`config.mk`:
```
export PLATFORM = ihp-sg13g2
export DESIGN_NAME = rpn_executor_flat
export DESIGN_NICKNAME = d
export VERILOG_FILES = /design/src/rtl/rpn_pkg.sv /design/src/rtl/rpn_executor_if.sv /design/src/rtl/rpn_seq_muldiv.sv /design/src/rtl/rpn_executor.sv /design/src/flat_wrapper.sv
export SDC_FILE = /design/constraint.sdc
export NUM_CORES = 1
export LEC_CHECK = 0
export ABC_AREA = 1
export BUFFER_PORTS_ARGS = -buffer_cell sg13g2_buf_4
export CORE_ASPECT_RATIO = 1.4
export CORE_MARGIN = 20
export CORE_UTILIZATION = 60
export CTS_CLUSTER_DIAMETER = 100
export CTS_CLUSTER_SIZE = 6
export DETAILED_ROUTE_END_ITERATION = 16
export PLACE_DENSITY = 0.83
export SLEW_MARGIN = 20
export SYNTH_ARGS = -nofsm -noshare
export SYNTH_HDL_FRONTEND = slang
export SYNTH_SLANG_ARGS = --single-unit
```
`constraint.sdc`:
```
create_clock -name Clk -period 2.1 [get_ports Clk]
set_input_delay 0.105 -clock Clk [delete_from_list [all_inputs] [get_ports Clk]]
set_output_delay 0.105 -clock Clk [all_outputs]
set_load 0.005 [all_outputs]
```
`src/rtl/rpn_pkg.sv`:
```
// rpn_executor shared types: opcodes, FSM states, widths.
// STACK_FULL is shared with the entry block.
package rpn_pkg;

  localparam int W     = 8;
  localparam int RES_W = 2 * W;

  localparam logic [1:0] STACK_FULL = 2'd3;

  localparam logic [W-1:0] OP_ADD = 8'h00;
  localparam logic [W-1:0] OP_SUB = 8'h01;
  localparam logic [W-1:0] OP_MUL = 8'h02;
  localparam logic [W-1:0] OP_DIV = 8'h03;
  localparam logic [W-1:0] OP_AND = 8'h04;
  localparam logic [W-1:0] OP_OR  = 8'h05;
  localparam logic [W-1:0] OP_XOR = 8'h06;

  typedef enum logic [1:0] {
    IDLE,
    EXEC,
    DONE
  } state_t;

endpackage

```
`src/rtl/rpn_executor_if.sv`:
```
// Stack-read / result bundle between entry block, executor and display.
// master = stack/display side, slave = executor.
interface rpn_executor_if;
  import rpn_pkg::*;

  logic [W-1:0]     T0;
  logic [W-1:0]     T1;
  logic [W-1:0]     T2;
  logic [1:0]       Contador;
  logic             start;
  logic             busy;
  logic             done;
  logic             erro;
  logic [RES_W-1:0] Resultado;
  logic [W-1:0]     Resto;
  logic             flag_z;
  logic             flag_c;
  logic             flag_v;

  modport master (
    output T0, T1, T2, Contador, start,
    input  busy, done, erro, Resultado, Resto,
    input  flag_z, flag_c, flag_v
  );

  modport slave (
    input  T0, T1, T2, Contador, start,
    output busy, done, erro, Resultado, Resto,
    output flag_z, flag_c, flag_v
  );

endinterface

```
`src/rtl/rpn_seq_muldiv.sv`:
```
// Iterative shift-add multiplier / restoring divider, one step per clock.
// fin marks the cycle whose next-step value is the final result.
module rpn_seq_muldiv
  import rpn_pkg::*;
#(
  parameter int ITER = W
) (
  input  logic             Clk,
  input  logic             Rst,
  input  logic             go,
  input  logic             is_div,
  input  logic [W-1:0]     a,
  input  logic [W-1:0]     b,
  output logic             fin,
  output logic [RES_W-1:0] prod_quot,
  output logic [W-1:0]     rem
);

  localparam int CW = $clog2(ITER) + 1;

  logic             run;
  logic             div_q;
  logic [CW-1:0]    cnt;
  logic [W-1:0]     m;
  logic [RES_W-1:0] acc;
  logic [RES_W-1:0] acc_n;
  logic [W:0]       sum;
  logic [W:0]       sh;
  logic [W+1:0]     df;

  // acc = {hi, lo}: mul {partial, multiplier}, div {remainder, quotient}
  always_comb begin
    sum = {1'b0, acc[RES_W-1:W]}
        + (acc[0] ? {1'b0, m} : '0);
    sh  = {acc[RES_W-1:W], acc[W-1]};
    df  = {1'b0, sh} - {2'b0, m};
    acc_n = acc;
    if (div_q) begin
      if (!df[W+1])
        acc_n = {df[W-1:0], acc[W-2:0], 1'b1};
      else
        acc_n = {sh[W-1:0], acc[W-2:0], 1'b0};
    end else begin
      acc_n = {sum, acc[W-1:1]};
    end
  end

  assign fin = run && (cnt == CW'(ITER - 1));

  assign prod_quot = div_q ?
    {{W{1'b0}}, acc_n[W-1:0]} : acc_n;
  assign rem = div_q ? acc_n[RES_W-1:W] : '0;

  always_ff @(posedge Clk or posedge Rst) begin
    if (Rst) begin
      run   <= 1'b0;
      div_q <= 1'b0;
      cnt   <= '0;
      m     <= '0;
      acc   <= '0;
    end else if (go) begin
      run   <= 1'b1;
      div_q <= is_div;
      cnt   <= '0;
      m     <= is_div ? b : a;
      acc   <= {{W{1'b0}}, is_div ? a : b};
    end else if (run) begin
      acc <= acc_n;
      cnt <= cnt + 1'b1;
      if (fin)
        run <= 1'b0;
    end
  end

endmodule

```
`src/rtl/rpn_executor.sv`:
```
// RPN evaluator: A op B from the entry stack, registered result + done.
// Optional status flags built only when RPN_FLAGS_EN is defined.
module rpn_executor
  import rpn_pkg::*;
#(
  parameter int ITER = W
) (
  input  logic Clk,
  input  logic Rst,
  rpn_executor_if.slave bus
);

  state_t state;
  state_t state_n;

  logic [W-1:0]     a;
  logic [W-1:0]     b;
  logic [W-1:0]     op;
  logic             accept;
  logic             complete;
  logic             fin;
  logic [RES_W-1:0] mq;
  logic [W-1:0]     mr;
  logic [W:0]       sum;
  logic [W:0]       diff;
  logic [RES_W-1:0] res_n;
  logic [W-1:0]     rem_n;
  logic             err_n;
  logic [RES_W-1:0] res_q;
  logic [W-1:0]     rem_q;
  logic             err_q;
  logic             done_q;

  assign accept = (state == IDLE) && bus.start
               && (bus.Contador == STACK_FULL);

  rpn_seq_muldiv #(.ITER(ITER)) u_muldiv (
    .Clk       (Clk),
    .Rst       (Rst),
    .go        (accept),
    .is_div    (bus.T0 == OP_DIV),
    .a         (bus.T2),
    .b         (bus.T1),
    .fin       (fin),
    .prod_quot (mq),
    .rem       (mr)
  );

  assign sum  = {1'b0, a} + {1'b0, b};
  assign diff = {1'b0, a} - {1'b0, b};

  always_comb begin
    res_n    = '0;
    rem_n    = '0;
    err_n    = 1'b0;
    complete = 1'b1;
    unique case (1'b1)
      op == OP_ADD:
        res_n = {{(RES_W-W-1){1'b0}}, sum};
      op == OP_SUB:
        res_n = {{(RES_W-W-1){1'b0}}, diff};
      op == OP_MUL: begin
        res_n    = mq;
        complete = fin;
      end
      op == OP_DIV && b == '0: begin
        res_n = {{W{1'b0}}, {W{1'b1}}};
        rem_n = a;
        err_n = 1'b1;
      end
      op == OP_DIV && b != '0: begin
        res_n    = mq;
        rem_n    = mr;
        complete = fin;
      end
      op == OP_AND:
        res_n = {{W{1'b0}}, a & b};
      op == OP_OR:
        res_n = {{W{1'b0}}, a | b};
      op == OP_XOR:
        res_n = {{W{1'b0}}, a ^ b};
      default:
        err_n = 1'b1;
    endcase
  end

  always_comb begin
    state_n = state;
    unique case (state)
      IDLE:    if (accept) state_n = EXEC;
      EXEC:    if (complete) state_n = DONE;
      DONE:    state_n = IDLE;
      default: state_n = IDLE;
    endcase
  end

  always_ff @(posedge Clk or posedge Rst) begin
    if (Rst)
      state <= IDLE;
    else
      state <= state_n;
  end

  always_ff @(posedge Clk or posedge Rst) begin
    if (Rst) begin
      a      <= '0;
      b      <= '0;
      op     <= '0;
      res_q  <= '0;
      rem_q  <= '0;
      err_q  <= 1'b0;
      done_q <= 1'b0;
    end else begin
      done_q <= 1'b0;
      if (accept) begin
        a     <= bus.T2;
        b     <= bus.T1;
        op    <= bus.T0;
        err_q <= 1'b0;
      end else if (state == EXEC && complete) begin
        res_q  <= res_n;
        rem_q  <= rem_n;
        err_q  <= err_n;
        done_q <= 1'b1;
      end
    end
  end

  assign bus.busy      = (state == EXEC);
  assign bus.done      = done_q;
  assign bus.erro      = err_q;
  assign bus.Resultado = res_q;
  assign bus.Resto     = rem_q;

`ifdef RPN_FLAGS_EN
  logic c_n;
  logic v_n;
  logic fz;
  logic fc;
  logic fv;

  // carry is bit W of the 9-bit sum/difference (borrow for SUB)
  always_comb begin
    c_n = 1'b0;
    v_n = 1'b0;
    if (op == OP_ADD) begin
      c_n = sum[W];
      v_n = (a[W-1] == b[W-1])
         && (sum[W-1] != a[W-1]);
    end else if (op == OP_SUB) begin
      c_n = diff[W];
      v_n = (a[W-1] != b[W-1])
         && (diff[W-1] != a[W-1]);
    end
  end

  always_ff @(posedge Clk or posedge Rst) begin
    if (Rst) begin
      fz <= 1'b0;
      fc <= 1'b0;
      fv <= 1'b0;
    end else if (accept) begin
      fz <= 1'b0;
      fc <= 1'b0;
      fv <= 1'b0;
    end else if (state == EXEC && complete) begin
      fz <= (res_n == '0);
      fc <= c_n;
      fv <= v_n;
    end
  end

  assign bus.flag_z = fz;
  assign bus.flag_c = fc;
  assign bus.flag_v = fv;
`else
  assign bus.flag_z = 1'b0;
  assign bus.flag_c = 1'b0;
  assign bus.flag_v = 1'b0;
`endif

endmodule
```
`src/flat_wrapper.sv`:
```
// flat-port wrapper written by rule: the top's interface ports become plain ports
module rpn_executor_flat import rpn_pkg::*;
#(
  parameter int ITER = W
)
  (Clk, Rst, bus_T0, bus_T1, bus_T2, bus_Contador, bus_start, bus_busy, bus_done, bus_erro, bus_Resultado, bus_Resto, bus_flag_z, bus_flag_c, bus_flag_v);
  rpn_executor_if bus_i ();
  input  logic Clk;
  input  logic Rst;
  input wire logic [$bits(bus_i.T0)-1:0] bus_T0;
  input wire logic [$bits(bus_i.T1)-1:0] bus_T1;
  input wire logic [$bits(bus_i.T2)-1:0] bus_T2;
  input wire logic [$bits(bus_i.Contador)-1:0] bus_Contador;
  input wire logic [$bits(bus_i.start)-1:0] bus_start;
  output wire logic [$bits(bus_i.busy)-1:0] bus_busy;
  output wire logic [$bits(bus_i.done)-1:0] bus_done;
  output wire logic [$bits(bus_i.erro)-1:0] bus_erro;
  output wire logic [$bits(bus_i.Resultado)-1:0] bus_Resultado;
  output wire logic [$bits(bus_i.Resto)-1:0] bus_Resto;
  output wire logic [$bits(bus_i.flag_z)-1:0] bus_flag_z;
  output wire logic [$bits(bus_i.flag_c)-1:0] bus_flag_c;
  output wire logic [$bits(bus_i.flag_v)-1:0] bus_flag_v;
  assign bus_i.T0 = bus_T0;
  assign bus_i.T1 = bus_T1;
  assign bus_i.T2 = bus_T2;
  assign bus_i.Contador = bus_Contador;
  assign bus_i.start = bus_start;
  assign bus_busy = bus_i.busy;
  assign bus_done = bus_i.done;
  assign bus_erro = bus_i.erro;
  assign bus_Resultado = bus_i.Resultado;
  assign bus_Resto = bus_i.Resto;
  assign bus_flag_z = bus_i.flag_z;
  assign bus_flag_c = bus_i.flag_c;
  assign bus_flag_v = bus_i.flag_v;
  rpn_executor #(.ITER(ITER)) u_core (.Clk(Clk), .Rst(Rst), .bus(bus_i));
endmodule
```
==> flow_metrics.py <==
metrics = {
    "critical_path": {
        "path_class": "flip-flop to flip-flop",
        "reg2reg_from": "u_core.u_muldiv.acc[8]$_DFFE_PP0P_",
        "cpPeakStageDelay_ns": 0.21,
        "r2r_cells": 17,
        "path_cells": "xor2_1, a21oi_2, a21oi_2, nand2_2, nand3_1, o21ai_1, nand2_2, a21o_1, nand3_1, nand3_1, nand3_1, buf_1, nor2_2, nand2_1, nand2_1, nand2_1, a22oi_1",
        "reg2reg_slack_ns": 0.12,
        "cp_top_family": "simple AND/OR/NAND/NOR gates",
        "required_ns": 2.26,
        "cp_max_fo": 4,
        "endpoint_kind": "flip-flop",
        "crit_slowest_cell": "dfrbpq_2",
        "path_buf_inv": 1,
        "cpMostUsedCell": "nand3_1",
        "critPathArrivalTime_ns": 2.14,
        "r2r_end": "u_core.bus.Resto[5]$_DFFE_PP0P_",
        "start_kind": "flip-flop",
    },
    "layout": {
        "fillers": 688,
        "stdcell_count": 776,
        "drive_gt1_share_pct": 16.8,
        "nets": 793,
        "diodes": 0,
        "fin_util_pct": 73.7,
        "syn_to_final_growth_pct": 20.0,
    },
    "power_and_ir_drop": {
        "p_int_w": 0.00473,
        "powerDensity_nw_per_um2": 601,
        "vdd_drop_max_uv": 7450,
        "switching_share_pct": 28.7,
        "p_leak_nw": 327,
        "pwr-share-comb_pct": 28.9,
        "pwr-share-seq_pct": 45.7,
        "switchingPower_w": 0.00190,
        "clockPowerShare_pct": 25.4,
    },
    "worst_hold_path": {
        "hp-class": "input pin to flip-flop",
        "min_to": "u_core.a[0]$_DFFE_PP0P_",
        "min-delay-start": "bus_T2[0]",
        "hold_depth": 3,
    },
    "status": {
        "status": "finished, violations left",
        "violations": "max-fanout violations",
    },
    "sta": {
        "setup_viol": 0,
        "fin_worst_skew_ns": 0.00816,
        "max_freq_mhz": 506,
        "tns_ns": 0,
        "relSlewSlack_pct": 86.6,
        "finalCriticalPeriod_ns": 1.98,
        "finalMaxSlewViolations": 0,
        "tightest_slew_ns": 0.337,
        "fin_crit_sh_pct": 94.1,
        "drv_fanout": 1,
        "hold_violations": 0,
    },
    "logic_synthesis": {
        "synth_area_leaders": "dfrbpq_1 (44%), nand2_1 (8.7%), o21ai_1 (8.2%), a21oi_1 (4.9%), inv_1 (4.7%)",
        "synth_area_um2": 9190,
        "ys_ff_latch": 82,
        "yosysSeqAreaShare_pct": 43.7,
        "yosysWarnings": 1,
        "syn_area_per_cell_um2": 13.9,
        "yosys-top-cells-count": "nand2_1 (110), o21ai_1 (83), dfrbpq_1 (82), inv_1 (79), a21oi_1 (50)",
        "yosysTopAreaCell": "dfrbpq_1",
        "yosysMostFrequentCell": "nand2_1",
        "ys.flop_type": "dfrbpq_1",
        "synth.distinct_cells": 33,
        "synthDominantCellAreaShare_pct": 43.7,
        "synthCells": 663,
    },
    "die": {
        "die_w_um": 145,
        "die_area_um2": 27000,
        "core.rowCount": 38,
        "ios": 59,
        "die_h_um": 186,
        "tap_cells": 0,
        "start_util_pct": 61.4,
        "coreArea_um2": 15000,
    },
    "clock_network": {
        "cts_tree": "done",
        "cts_root_buf": "buf_8",
        "cts_htree_levels": 4,
        "clk_pin_slew_ns": 0.03,
        "cts_buffer_depth": 2,
        "cts_buffers": 17,
        "clk_latency_ns": 0.30,
        "cts_num_sinks": 82,
    },
    "global_route": {
        "grt_usage_pct": 10.7,
        "grt_pass1_wl_um": 32000,
        "metal4_usage_pct": 0.478,
        "grtUsagemetal3_pct": 14.4,
        "antenna_found_initial": 0,
        "busiest_layer": "Metal2",
        "grt_pass1_vias": 4753,
        "grt_max_degree": 17,
        "grt.metal2_usage_pct": 30.2,
        "gr-total-overflow": 0,
    },
    "placement": {
        "numPortBuffers": 55,
        "dp_cells": 733,
        "dp_hpwl_um": 16100,
        "gp_congestion": 0.564,
    },
    "routing": {
        "wl_per_cell_um": 26.6,
        "drtPass1Iterations": 4,
        "drt_wl_total_um": 20700,
        "vias": 5072,
        "post_drt_via_cell_ratio": 6.54,
        "drt-initial-drc-count": 457,
        "ant_nets": 0,
        "drc_errors": 0,
    },
    "job": {
        "maxCapViolations": 0,
    },
}
what timing repair did:
item	4_1_cts	5_1_grt
setup buffers	0	6
endpoints found under the hold margin	5	1
hold buffers	5	1
endpoints found under the setup margin	0	17
gates resized for setup	0	6
through the flow:
| step | hold slack [ns] | power [W] | cell area, um^2 | setup slack, ns |
|---|---|---|---|---|
| after detailed placement | 0.285 | 0.00487 | 10000 | 0.0962 |
| after floorplan | 0.217 | 0.00434 | 9210 | 0.366 |
| after CTS | 0.000404 | 0.00657 | 10900 | 0.0873 |
| after global placement | 0.280 | 0.00479 | 10000 | 0.225 |
| after global routing | 0.00557 | 0.00697 | 11000 | -0.00587 |
| final | 0.0141 | 0.00663 | 11000 | 0.123 |
worst register-to-register path, delay by kind of cell, from the launching register on:
kind                   cells  stage delay, ns
flip-flops                 1            0.21
buffers and inverters      1            0.11
AO/OA/AOI/OAI              5            0.46
AND/OR/NAND/NOR           10            0.91
XOR/XNOR                   1            0.16
cells in the final DEF, fill, tap and decap left out, types with 5 or more instances in the layout:
cell	n
nor4_2	7
o21ai_1	83
nor2_1	35
a21o_1	9
a21oi_1	49
nor2b_1	18
a22oi_1	31
dlygate4sd3_1	6
nor2_2	6
nand2_2	25
buf_16	16
buf_1	45
dfrbpq_1	80
nand2_1	108
a21oi_2	5
mux2_1	6
nand3_1	35
nand2b_1	12
inv_2	5
xnor2_1	18
inv_1	93
buf_4	56
final cells by class:
type	instances	area (um^2)	share of cell area [%]
clock buffer	17	749	6.79
clock inverter	14	76.2	0.691
inverter	87	499	4.52
multi-input combinational	464	4410	40.0
sequential	82	4020	36.4
tie	3	21.8	0.197
timing repair buffer	109	1260	11.4
power by group through the flow:
stage / sequential (W) / clock (W) / combinational, W
6_report: 0.00304 / 0.00168 / 0.00192
2_1_floorplan: 0.00294 / 0 / 0.00140
3_5_place_dp: 0.00304 / 0 / 0.00182
3_3_place_gp: 0.00302 / 0 / 0.00177
4_1_cts: 0.00303 / 0.00170 / 0.00185
5_1_grt: 0.00308 / 0.00176 / 0.00213
cell families (layout without fill, tap and decap cells):
| logic type | after synthesis | after routing | synth area share, % |
|---|---|---|---|
| muxes | 6 | 6 | 1.18 |
| and+or+nand+nor | 261 | 261 | 24.8 |
| xor gates and xnor gates | 20 | 20 | 3.16 |
| buffers and inverters | 116 | 227 | 8.41 |
| AOI/OAI and AO/OA | 177 | 177 | 18.7 |
| DFF | 82 | 82 | 43.7 |
| other | 1 | 3 | 0.0790 |
metal layers:
layer / vias to the layer above / part of all wire (%) / routed length [um]
Metal1: 2469 / - / -
Metal2: 2316 / 51 / 10600
Metal3: 283 / 40 / 8310
Metal4: 4 / 8.6 / 1780
Metal5: - / 0.048 / 10
worst max path at each step:
| stage | from | end | depth (start not counted) | slack (ns) |
|---|---|---|---|---|
| floorplan | Rst | u_core.a[0]$_DFFE_PP0P_ | 1 | 0.37 |
| global placement | u_core.u_muldiv.acc[8]$_DFFE_PP0P_ | u_core.bus.Resto[4]$_DFFE_PP0P_ | 16 | 0.22 |
| detailed placement | u_core.u_muldiv.acc[8]$_DFFE_PP0P_ | u_core.bus.Resto[4]$_DFFE_PP0P_ | 16 | 0.1 |
| CTS | u_core.u_muldiv.acc[8]$_DFFE_PP0P_ | u_core.bus.Resto[4]$_DFFE_PP0P_ | 16 | 0.09 |
| global route | u_core.u_muldiv.acc[8]$_DFFE_PP0P_ | u_core.bus.Resto[4]$_DFFE_PP0P_ | 16 | -0.006 |
| finish | u_core.u_muldiv.acc[8]$_DFFE_PP0P_ | u_core.bus.Resto[5]$_DFFE_PP0P_ | 17 | 0.12 |
state kept, by name, indices dropped and copies added, names as in the netlist:
signal,cells
u_core.bus.Resultado,16
u_core.u_muldiv.acc,16
u_core.a,8
u_core.b,8
u_core.bus.Resto,8
u_core.op,8
u_core.u_muldiv.m,8
u_core.u_muldiv.cnt,4
u_core.state,2
u_core.bus.done,1
u_core.bus.erro,1
u_core.u_muldiv.div_q,1
u_core.u_muldiv.run,1
(Power assumes the default switching activity.)
